<file path="src/rtl/keypad_event_scanner_if.sv">
// Key event handshake between the keypad scanner (master) and its consumer (slave).
interface keypad_event_scanner_if #(
    parameter int KEY_BITS = 4
);
    logic [KEY_BITS-1:0] keyCode;
    logic                keyValid;
    logic                keyRepeat;
    logic                keyAck;

    modport master (
        output keyCode,
        output keyValid,
        output keyRepeat,
        input  keyAck
    );

    modport slave (
        input  keyCode,
        input  keyValid,
        input  keyRepeat,
        output keyAck
    );
endinterface

</file>
<file path="src/rtl/keypad_event_scanner.sv">
// Matrix keypad scanner: one-hot column drive, per-frame row sampling, frame-level
// debounce, press / auto-repeat events delivered over a valid/ack handshake.
module keypad_event_scanner #(
    parameter int ROWS            = 4,
    parameter int COLS            = 3,
    parameter int KEY_BITS        = 4,
    parameter int SCAN_DIV        = 1000,
    parameter int DEBOUNCE_FRAMES = 8,
    parameter int REPEAT_EN       = 0,
    parameter int REPEAT_DELAY    = 50,
    parameter int REPEAT_RATE     = 10
) (
    input  logic                    scanClock,
    input  logic                    reset,
    input  logic [ROWS-1:0]         keypadRows,
    output logic [COLS-1:0]         keypadColumns,
    output logic                    keyHeld,
    output logic                    overflow,
    keypad_event_scanner_if.master  evt
);
    localparam int SLOT_W = (SCAN_DIV > 1) ? $clog2(SCAN_DIV) : 1;
    localparam int COL_W  = (COLS > 1) ? $clog2(COLS) : 1;
    localparam int DB_W   = $clog2(DEBOUNCE_FRAMES + 1);
    localparam int REP_W  = $clog2(REPEAT_DELAY + REPEAT_RATE + 1);

    localparam logic [SLOT_W-1:0] SLOT_LAST = SLOT_W'(SCAN_DIV - 1);
    localparam logic [COL_W-1:0]  COL_LAST  = COL_W'(COLS - 1);
    localparam logic [DB_W-1:0]   DB_MAX    = DB_W'(DEBOUNCE_FRAMES);
    localparam logic [REP_W-1:0]  REP_FIRST = REP_W'(REPEAT_DELAY);
    localparam logic [REP_W-1:0]  REP_NEXT  = REP_W'(REPEAT_DELAY + REPEAT_RATE);

    // Scan state and per-frame intersection accumulator (hit count saturates at 2 = MULTI)
    logic [SLOT_W-1:0]   r_slot_cnt;
    logic [COL_W-1:0]    r_col_idx;
    logic [COLS-1:0]     r_cols;
    logic [1:0]          r_hit_cnt;
    logic [KEY_BITS-1:0] r_hit_code;

    // Debounce / repeat state; a frame result is {is_key, code}, code forced to 0 for NONE
    logic                r_prev_key;
    logic [KEY_BITS-1:0] r_prev_code;
    logic [DB_W-1:0]     r_match_cnt;
    logic                r_stable_key;
    logic [KEY_BITS-1:0] r_stable_code;
    logic [REP_W-1:0]    r_rep_cnt;

    // Event output registers
    logic [KEY_BITS-1:0] r_key_code;
    logic                r_key_valid;
    logic                r_key_repeat;
    logic                r_overflow;

    logic                w_slot_end;
    logic                w_frame_end;
    logic [COL_W-1:0]    w_col_next;
    logic [1:0]          w_row_hits;
    logic [KEY_BITS-1:0] w_row_base;
    logic [KEY_BITS-1:0] w_slot_code;
    logic [2:0]          w_sum;
    logic [1:0]          w_tot_hits;
    logic [KEY_BITS-1:0] w_tot_code;
    logic                w_res_key;
    logic [KEY_BITS-1:0] w_res_code;
    logic                w_match;
    logic [DB_W-1:0]     w_cnt_next;
    logic                w_accept;
    logic [REP_W-1:0]    w_rep_inc;
    logic                w_evt;
    logic                w_evt_rep;
    logic [KEY_BITS-1:0] w_evt_code;

    assign w_slot_end  = (r_slot_cnt == SLOT_LAST);
    assign w_frame_end = w_slot_end && (r_col_idx == COL_LAST);
    assign w_col_next  = (r_col_idx == COL_LAST) ? '0 : r_col_idx + 1'b1;

    // Count active rows in the driven column and form the code of the last one seen
    always_comb begin
        w_row_hits = 2'd0;
        w_row_base = '0;
        for (int r = 0; r < ROWS; r++) begin
            if (keypadRows[r]) begin
                if (w_row_hits != 2'd2) w_row_hits = w_row_hits + 2'd1;
                w_row_base = KEY_BITS'(r * COLS);
            end
        end
        w_slot_code = w_row_base + KEY_BITS'(r_col_idx);
        w_sum       = {1'b0, r_hit_cnt} + {1'b0, w_row_hits};
        w_tot_hits  = (w_sum > 3'd1) ? 2'd2 : w_sum[1:0];
        w_tot_code  = (w_row_hits != 2'd0) ? w_slot_code : r_hit_code;
        w_res_key   = (w_tot_hits == 2'd1);
        w_res_code  = w_res_key ? w_tot_code : '0;
    end

    // Debounce decision and event generation, evaluated on the frame-end cycle
    always_comb begin
        w_match    = (w_res_key == r_prev_key) && (w_res_code == r_prev_code);
        if (!w_match)                w_cnt_next = DB_W'(1);
        else if (r_match_cnt == DB_MAX) w_cnt_next = r_match_cnt;
        else                         w_cnt_next = r_match_cnt + 1'b1;
        w_accept   = (w_cnt_next == DB_MAX) &&
                     ((w_res_key != r_stable_key) || (w_res_code != r_stable_code));
        w_rep_inc  = r_rep_cnt + 1'b1;
        w_evt_rep  = w_frame_end && !w_accept && r_stable_key && (REPEAT_EN != 0) &&
                     ((w_rep_inc == REP_FIRST) || (w_rep_inc == REP_NEXT));
        w_evt      = (w_frame_end && w_accept && w_res_key) || w_evt_rep;
        w_evt_code = w_evt_rep ? r_stable_code : w_res_code;
    end

    // Column drive, slot timing and frame accumulation
    always_ff @(posedge scanClock) begin
        if (reset) begin
            r_slot_cnt <= '0;
            r_col_idx  <= '0;
            r_cols     <= COLS'(1);
            r_hit_cnt  <= 2'd0;
            r_hit_code <= '0;
        end else if (w_slot_end) begin
            r_slot_cnt <= '0;
            r_col_idx  <= w_col_next;
            r_cols     <= COLS'(1) << w_col_next;
            r_hit_cnt  <= w_frame_end ? 2'd0 : w_tot_hits;
            r_hit_code <= w_frame_end ? '0 : w_tot_code;
        end else begin
            r_slot_cnt <= r_slot_cnt + 1'b1;
        end
    end

    // Frame-end update of debounce history, stable state and repeat frame counter
    always_ff @(posedge scanClock) begin
        if (reset) begin
            r_prev_key    <= 1'b0;
            r_prev_code   <= '0;
            r_match_cnt   <= '0;
            r_stable_key  <= 1'b0;
            r_stable_code <= '0;
            r_rep_cnt     <= '0;
        end else if (w_frame_end) begin
            r_prev_key  <= w_res_key;
            r_prev_code <= w_res_code;
            r_match_cnt <= w_cnt_next;
            if (w_accept) begin
                r_stable_key  <= w_res_key;
                r_stable_code <= w_res_code;
                r_rep_cnt     <= '0;
            end else if (r_stable_key && (REPEAT_EN != 0)) begin
                r_rep_cnt <= (w_rep_inc == REP_NEXT) ? REP_FIRST : w_rep_inc;
            end
        end
    end

    // Handshake: load on free slot or same-cycle ack, otherwise drop and flag overflow
    always_ff @(posedge scanClock) begin
        if (reset) begin
            r_key_code   <= '0;
            r_key_valid  <= 1'b0;
            r_key_repeat <= 1'b0;
            r_overflow   <= 1'b0;
        end else if (!r_key_valid || evt.keyAck) begin
            r_key_valid <= w_evt;
            if (w_evt) begin
                r_key_code   <= w_evt_code;
                r_key_repeat <= w_evt_rep;
            end
        end else if (w_evt) begin
            r_overflow <= 1'b1;
        end
    end

    assign keypadColumns = r_cols;
    assign keyHeld       = r_stable_key;
    assign overflow      = r_overflow;
    assign evt.keyCode   = r_key_code;
    assign evt.keyValid  = r_key_valid;
    assign evt.keyRepeat = r_key_repeat;
endmodule

</file>
<file path="src/flat_wrapper.sv">
// flat-port wrapper written by rule: the top's interface ports become plain ports
module keypad_event_scanner_flat 
#(
    parameter int ROWS            = 4,
    parameter int COLS            = 3,
    parameter int KEY_BITS        = 4,
    parameter int SCAN_DIV        = 1000,
    parameter int DEBOUNCE_FRAMES = 8,
    parameter int REPEAT_EN       = 0,
    parameter int REPEAT_DELAY    = 50,
    parameter int REPEAT_RATE     = 10
)
  (scanClock, reset, keypadRows, keypadColumns, keyHeld, overflow, evt_keyCode, evt_keyValid, evt_keyRepeat, evt_keyAck);
  keypad_event_scanner_if #(.KEY_BITS(KEY_BITS)) evt_i ();
  input  logic scanClock;
  input  logic reset;
  input  logic [ROWS-1:0] keypadRows;
  output logic [COLS-1:0] keypadColumns;
  output logic keyHeld;
  output logic overflow;
  output wire logic [$bits(evt_i.keyCode)-1:0] evt_keyCode;
  output wire logic [$bits(evt_i.keyValid)-1:0] evt_keyValid;
  output wire logic [$bits(evt_i.keyRepeat)-1:0] evt_keyRepeat;
  input wire logic [$bits(evt_i.keyAck)-1:0] evt_keyAck;
  assign evt_keyCode = evt_i.keyCode;
  assign evt_keyValid = evt_i.keyValid;
  assign evt_keyRepeat = evt_i.keyRepeat;
  assign evt_i.keyAck = evt_keyAck;
  keypad_event_scanner #(.ROWS(ROWS), .COLS(COLS), .KEY_BITS(KEY_BITS), .SCAN_DIV(SCAN_DIV), .DEBOUNCE_FRAMES(DEBOUNCE_FRAMES), .REPEAT_EN(REPEAT_EN), .REPEAT_DELAY(REPEAT_DELAY), .REPEAT_RATE(REPEAT_RATE)) u_core (.scanClock(scanClock), .reset(reset), .keypadRows(keypadRows), .keypadColumns(keypadColumns), .keyHeld(keyHeld), .overflow(overflow), .evt(evt_i));
endmodule
</file>
<file path="config.mk">
export PLATFORM = ihp-sg13g2
export DESIGN_NAME = keypad_event_scanner_flat
export DESIGN_NICKNAME = d
export VERILOG_FILES = /design/src/rtl/keypad_event_scanner_if.sv /design/src/rtl/keypad_event_scanner.sv /design/src/flat_wrapper.sv
export SDC_FILE = /design/constraint.sdc
export NUM_CORES = 1
export LEC_CHECK = 0
export ABC_AREA = 1
export BUFFER_PORTS_ARGS = -buffer_cell sg13g2_buf_2
export CAP_MARGIN = 5
export CORE_ASPECT_RATIO = 1.5
export CORE_UTILIZATION = 40
export CTS_BUF_LIST = sg13g2_buf_16
export DETAILED_ROUTE_END_ITERATION = 7
export PLACE_DENSITY = 0.55
export RECOVER_POWER = 100
export SLEW_MARGIN = 15
export SYNTH_ARGS = -nofsm -noshare
export SYNTH_HDL_FRONTEND = slang
export SYNTH_SLANG_ARGS = --single-unit
</file>
<file path="constraint.sdc">
create_clock -name scanClock -period 1.9 [get_ports scanClock]
set_input_delay 0.19 -clock scanClock [delete_from_list [all_inputs] [get_ports scanClock]]
set_output_delay 0.19 -clock scanClock [all_outputs]
set_load 0.005 [all_outputs]
</file>
### Yosys cells after proc, flatten, opt, wreduce, memory -nomap -nowiden

Index checks and enable logic that the tools add are counted.

* logic and storage cells: 67
* flip-flop bits (word level): 41
* output and inout bits: 11
* bits of input ports: 7

* reduce and logical (&&, ||, !) cells: 13
* mux-type cells: 18
* order comparisons: 1
* bitwise logic cells: 1
* equality and inequality tests: 12
* shift-type cells: 1
* $add $sub $neg: 8

Operator list (number)
* 4-bit 2-to-1 mux: 6
* 2-bit 2-to-1 mux: 10
* 10-bit by 1-bit adder with 10-bit output, second input constant: 1
* 10-bit equality test, second input constant: 1
* 4-bit equality test, second input constant: 2
* 2-bit by 1-bit adder with 2-bit output, second input constant: 3
* 2-bit AND reduction: 3
* 1-bit logical AND: 5
* 4-bit by 1-bit adder with 4-bit output, second input constant: 1
* 4-bit by 2-bit adder with 4-bit output: 1
* 4-bit equality test: 1
* 2-bit != test, second input constant: 2
* 4-bit != test: 1
* 2-bit by 2-bit adder with 3-bit output: 1
* 3-bit by 1-bit > comparator with 1-bit output, second input constant: 1
* 3-bit 2-to-1 mux: 1
* 1-bit by 2-bit left shift with 3-bit output, first input constant: 1
* 1-bit by 1-bit adder with 2-bit output, second input constant: 1
* 2-bit by 1-bit equality test with 1-bit output, second input constant: 1
* 2-bit equality test, second input constant: 1
* 1-bit logical OR: 2
* 1-bit by 2-bit != test with 1-bit output, second input constant: 1
* 2-bit nonzero test: 1
* 2-bit OR reduction: 1
* other kinds (5): 5

### Longest topological paths before layout

* word-level depth: 23
* gate-level depth with buffers: 17
* mapped depth without buffers: 16

### Worst setup path before layout

No wires, ideal clock.

* path type: input port to flip-flop
* from: input keypadRows[1]
* to: register u_core.r_key_code[2], in the netlist u_core.evt.keyCode[2]
* path slack: 0.343 ns
* library setup time: 0.126 ns
* data arrival time: 1.431 ns
* stages on the path: 14
* buffers on the path: 1
* data required time: 1.774 ns
* cell sequence: nor2_2 -> nand2_2 -> nand2_2 -> inv_2 -> nor3_2 -> buf_8 -> nand3_1 -> nand2_2 -> nand2_2 -> nor3_2 -> nand3_1 -> nor2_2 -> nand3_1 -> a21oi_1

* word-level cells in the longest chain between the ends: 20
* elaborated cells on any way between the ends: 32
* classes of those cells: add/sub: 4; order compare: 1; eq/ne: 8; mux: 12; reduce/logical: 7

Ends and longest elaborated chain
* from (decl): line flat_wrapper.sv:17 `input logic [ROWS-1:0] keypadRows;`
* 2-bit 2-to-1 mux: line keypad_event_scanner.sv:81 `if (keypadRows[r]) begin`
* 2-bit by 1-bit adder with 2-bit output or 2-bit != test (tied branches): line keypad_event_scanner.sv:82 `if (w_row_hits != 2'd2) w_row_hits = w_row_hits + 2'd1;`
* 2-bit 2-to-1 mux: line keypad_event_scanner.sv:82
* 2-bit 2-to-1 mux: line keypad_event_scanner.sv:81
* 2-bit by 1-bit adder with 2-bit output or 2-bit != test (tied branches): line keypad_event_scanner.sv:82
* 2-bit 2-to-1 mux: line keypad_event_scanner.sv:82
* 2-bit 2-to-1 mux: line keypad_event_scanner.sv:81
* 2-bit by 2-bit adder with 3-bit output: line keypad_event_scanner.sv:87 `w_sum = {1'b0, r_hit_cnt} + {1'b0, w_row_hits};`
* [3 not listed]
* 4-bit 2-to-1 mux: line keypad_event_scanner.sv:91 `w_res_code = w_res_key ? w_tot_code : '0;`
* 4-bit equality test: line keypad_event_scanner.sv:96 `w_match = (w_res_key == r_prev_key) && (w_res_code == r_prev_code);`
* 1-bit logical AND: line keypad_event_scanner.sv:96
* 4-bit 2-to-1 mux: line keypad_event_scanner.sv:97 `if (!w_match) w_cnt_next = DB_W'(1);`
* 4-bit equality test: line keypad_event_scanner.sv:100 `w_accept = (w_cnt_next == DB_MAX) &&`
* 1-bit logical AND: line keypad_event_scanner.sv:100
* 1-bit logical AND (2 in series): line keypad_event_scanner.sv:105 `w_evt = (w_frame_end && w_accept && w_res_key) || w_evt_rep;`
* 2-bit AND reduction (no line)
* to (signal assigned): line keypad_event_scanner.sv:161 `r_key_code <= w_evt_code;`
* to (decl): line keypad_event_scanner.sv:48 `logic [KEY_BITS-1:0] r_key_code;`

Parallel ways exist; a longest one is shown, timed or not.
A chain may end at the register's enable or synchronous reset.

### Final worst setup path

* from: register u_core.r_hit_cnt[1]
* to: register u_core.r_stable_code[2]

* word-level cells in the longest chain between the ends: 11
* elaborated cells on any way between the ends: 15
* classes of those cells: add/sub: 1; order compare: 1; eq/ne: 6; mux: 3; reduce/logical: 4

Ends and longest elaborated chain
* from (decl): line keypad_event_scanner.sv:36 `logic [1:0] r_hit_cnt;`
* from (signal assigned): line keypad_event_scanner.sv:121 `r_hit_cnt <= w_frame_end ? 2'd0 : w_tot_hits;`
* 2-bit by 2-bit adder with 3-bit output (*): line keypad_event_scanner.sv:87
* 3-bit by 1-bit > comparator with 1-bit output: line keypad_event_scanner.sv:88 `w_tot_hits = (w_sum > 3'd1) ? 2'd2 : w_sum[1:0];`
* 2-bit 2-to-1 mux (*): line keypad_event_scanner.sv:88
* 2-bit by 1-bit equality test with 1-bit output (*): line keypad_event_scanner.sv:90 `w_res_key = (w_tot_hits == 2'd1);`
* 4-bit 2-to-1 mux: line keypad_event_scanner.sv:91
* 4-bit equality test: line keypad_event_scanner.sv:96
* 1-bit logical AND: line keypad_event_scanner.sv:96
* 4-bit 2-to-1 mux: line keypad_event_scanner.sv:97
* 4-bit equality test: line keypad_event_scanner.sv:100
* 1-bit logical AND: line keypad_event_scanner.sv:100
* 2-bit AND reduction (no line)
* to (signal assigned): line keypad_event_scanner.sv:143 `r_stable_code <= w_res_code;`
* to (decl): line keypad_event_scanner.sv:44 `logic [KEY_BITS-1:0] r_stable_code;`

Every way passes the cells marked *; elsewhere a longest branch is shown, timed or not.

==> Implementation_results.wiki <==
{| class="wikitable"
! Metric !! Value
|-
| Worst Setup Path Type || reg -> reg
|-
| Compound-gate portion of the synthesized area || 12.3%
|-
| Total CTS buffers || 9
|-
| Inserted tap cell count || 0
|-
| Clock sinks || 39
|-
| Post-route antenna net violation count || 0
|-
| Fmax || 0.578 GHz
|-
| Design internal power || 1.84 mW
|-
| Mean number of vias per cell || ~5.4
|-
| Transition time at the pin with the least slew margin || 0.423 ns
|-
| Clock latency at the later pin of the worst-skew pair || 0.16 ns
|-
| Net switching power || 0.335 mW
|-
| Power density of the placed cells || 434 mW/mm2
|-
| Vertical die dimension || ~160 um
|-
| Netlist area before placement || 0.00405 mm2
|-
| DR iter-0 viols || 115
|-
| Sequential-to-total area share from yosys stat || 47.2%
|-
| Vias || 2016
|-
| Area of the core region || 0.00987 mm2
|-
| Placed inst area || around 0.0045 mm2
|-
| Switching power share of the total || 15.4%
|-
| Number of optimization iterations in the first detailed-route pass || 4
|-
| Data arrival at the endpoint of the critical path || 1.76 ns
|-
| Overall die width || 117 um
|-
| Share of the synthesized netlist area taken by xor and xnor gates || 1.79%
|-
| Wire length on Metal3 || 2840 um
|-
| Count of different cell masters after synthesis || 27
|-
| Overflow left after global routing || 0
|-
| Path class of the lowest-slack min-delay path || in -> reg
|-
| Fraction of synthesized area in multiplexers || 0%
|-
| Worst-case clock buffer depth || 2
|-
| Largest family of logic cells by synthesized area || simple AND/OR/NAND/NOR gates
|-
| Area grow syn2layout || 23.5%
|-
| Total global routing track utilization || ~6.0%
|-
| Required time at the endpoint of the critical path || 1.93 ns
|-
| Final setup TNS || 0 ns
|-
| Maximum resistive drop on vdd || 5.87 mV
|-
| DR WL Metal4 || approximately 210 um
|-
| Portion of total power attributed to the clock network || between 40% and 50%
|-
| Post-synthesis simple-gate area fraction || 32.6%
|-
| First-pass GRT wire length || between 10000 and 15000 um
|-
| Startpoint type of the worst setup path || flop
|-
| Ports || 18
|-
| Detailed Route WL || 7330 um
|-
| Initial core utilization || between 40% and 50%
|-
| Setup repair after global routing missed its margin || no
|-
| Clock input transition at the sequential cells of the worst setup and hold paths || approximately 0.02 ns
|-
| Count of filler cells inserted in the layout || 604
|-
| Final setup viols || 0
|-
| Run status || complete, no violations
|-
| Time the worst path needs with I/O delays and setup || 1.73 ns
|-
| Total leakage power || 324 nW
|-
| Ratio of final minimum period to clock period || 91.1%
|-
| Final Max Slew Viols || 0
|-
| Fraction of final layout cells sized beyond drive strength 1 || 11.8%
|-
| Pins over their fanout limit || 0
|-
| Final HPWL DP || 5930 um
|-
| Maximum capacitance violations || 0
|-
| Comb pwr share || 4.5%
|-
| Number of instances in the synthesized netlist || 295
|-
| Row count || 32
|-
| Syn_area_per_cell || 13.7 um2
|-
| Final GP Congestion || 0.479
|-
| Post-detailed-route DRC marker count || 0
|-
| Via count of the first global-routing pass || slightly above 2k
|-
| Largest net degree at the start of global routing || 9
|-
| Hold violation total from the final report || 0
|-
| Drt wl/cell || 19.6 um
|-
| Cell at the root of the clock tree || buf_16
|-
| Cell area after layout || 0.00500 mm2
|-
| Port Buffer Count || 16
|-
| Headroom to the max-slew limit || 83.1%
|-
| Number of levels in the clock H-tree || 3
|-
| Portion of total power attributed to sequential cells || 51.4%
|-
| Number of inserted diodes || 0
|-
| Yosys reg bits || 39
|-
| Nets@finish || approximately 380
|-
| Crit. End Element || flop
|-
| CP Max Fanout || 6
|-
| Die outline area || 0.0185 mm2
|-
| Wl on Metal2 || 4280 um
|-
| Number of antenna violations at the first check in global routing || 0
|-
| Yosys warns || 1
|-
| Fin Clk Skew || 0.00375 ns
|-
| Clock tree from TritonCTS || built
|}
## worst max-delay path, stage by stage, from the launching register on
cell      delay, ns
dfrbpq_1       0.18
inv_2          0.04
nand2_2        0.04
nor2b_1        0.06
nand2b_1       0.09
nor3_2         0.19
buf_8          0.13
nand3_1        0.14
nand2_2        0.07
buf_1          0.08
nand2_2        0.07
nor2_2         0.09
nand2_2        0.09
nand3_1        0.09
buf_2          0.12
nand2_1        0.05
a21oi_1        0.08
## cells in the mapped netlist, drive strengths merged
master | instances | share of area, %
nand2 | 70 | 13
dfrbpq | 39 | 47
nor2 | 35 | 6.8
inv | 32 | 4.5
a21oi | 31 | 6.9
o21ai | 20 | 4.5
nand3 | 19 | 4.3
nor3 | 15 | 3.7
nor2b | 9 | 2.0
buf | 5 | 1.3
nand4 | 4 | 1.1
xor2 | 3 | 1.1
a21o | 2 | 0.63
nand2b | 2 | 0.45
nor4 | 2 | 0.54
xnor2 | 2 | 0.72
a22oi | 1 | 0.27
and2 | 1 | 0.22
nand3b | 1 | 0.31
tiehi | 1 | 0.18
tielo | 1 | 0.18
## state kept, by name (all words and copies together) (netlist names), 2 cells and up
signal	flops
u_core.r_stable_code	4
u_core.r_slot_cnt	10
u_core.r_hit_code	4
u_core.keypadColumns	3
u_core.r_hit_cnt	2
u_core.r_prev_code	4
u_core.r_match_cnt	4
u_core.evt.keyCode	4
## per-layer routing
layer / GRT usage, % / share of wire, % / up-vias
Metal1: - / - / 1113
Metal2: 17.1 / 58 / 868
Metal3: 8.21 / 39 / 35
Metal4: 0.133 / 2.9 / 0
Metal5: 0 / 0 / -
## final timing paths
| path | endpoint | cells after the start | slack (ns) | from |
|---|---|---|---|---|
| min | u_core.r_slot_cnt[1] | 2 | 0.21 | reset |
| min reg2reg | u_core.overflow | 2 | 0.28 | u_core.overflow |
| max reg2reg | u_core.r_stable_code[2] | 16 | 0.17 | u_core.r_hit_cnt[1] |
| max | u_core.r_stable_code[2] | 16 | 0.17 | u_core.r_hit_cnt[1] |
## final cells by class
| type | instances | area (um2) | area share (%) |
|---|---|---|---|
| repair buffers | 36 | 299 | 5.98 |
| multi-input cells | 217 | 1910 | 38.1 |
| tie cells | 40 | 290 | 5.80 |
| inverters | 32 | 183 | 3.66 |
| clock buffers | 9 | 408 | 8.16 |
| flip-flops and latches | 39 | 1910 | 38.2 |
| clock inverters | 1 | 5.44 | 0.109 |
## logic make-up (layout without fill, tap and decap cells)
group,count (synthesis),in the layout
other,2,40
xor gates and xnor gates,5,5
and+or+nand+nor,158,158
buffers and inverters,37,78
AOI/OAI and AO/OA,54,54
DFF,39,39
## placed cells by master (no fill, tap or decap), drive strengths merged, types with 2 or more instances in the layout
cell type  synthesis  routed
nand2             70      70
xnor2              2       2
nor3              15      15
tiehi              1      39
nand3             19      19
buf                5      45
a21oi             31      31
o21ai             20      20
nor2b              9       9
nor2              35      35
nand4              4       4
nor4               2       2
inv               32      33
nand2b             2       2
xor2               3       3
dfrbpq            39      39
a21o               2       2
## per-stage QoR
stage	hold WS (ns)	power [mW]	utilization, %	setup slack, ns	cells
5_1_grt	0.202	2.23	50.7	0.00297	374
3_3_place_gp	0.275	1.22	45.9	0.0583	359
2_1_floorplan	0.246	1.19	-	0.343	333
4_1_cts	0.202	2.18	50.1	0.167	369
6_report	0.210	2.17	50.7	0.169	374
3_5_place_dp	0.280	1.22	45.9	0.0171	359
## power by group through the flow
stage	logic [mW]	registers [mW]	clock network [mW]
finish	0.0978	1.12	0.957
global route	0.112	1.12	1.01
CTS	0.0909	1.12	0.975
detailed placement	0.0904	1.12	0
global placement	0.0905	1.12	0
floorplan	0.0664	1.12	0
## what timing repair did
item | 4_1_cts | 5_1_grt
endpoints found under the setup margin | 0 | 10
setup buffers | 0 | 5
gates resized for setup | 0 | 8
hold buffers | 0 | 0
Note: power is estimated with default switching activity, not from simulation.
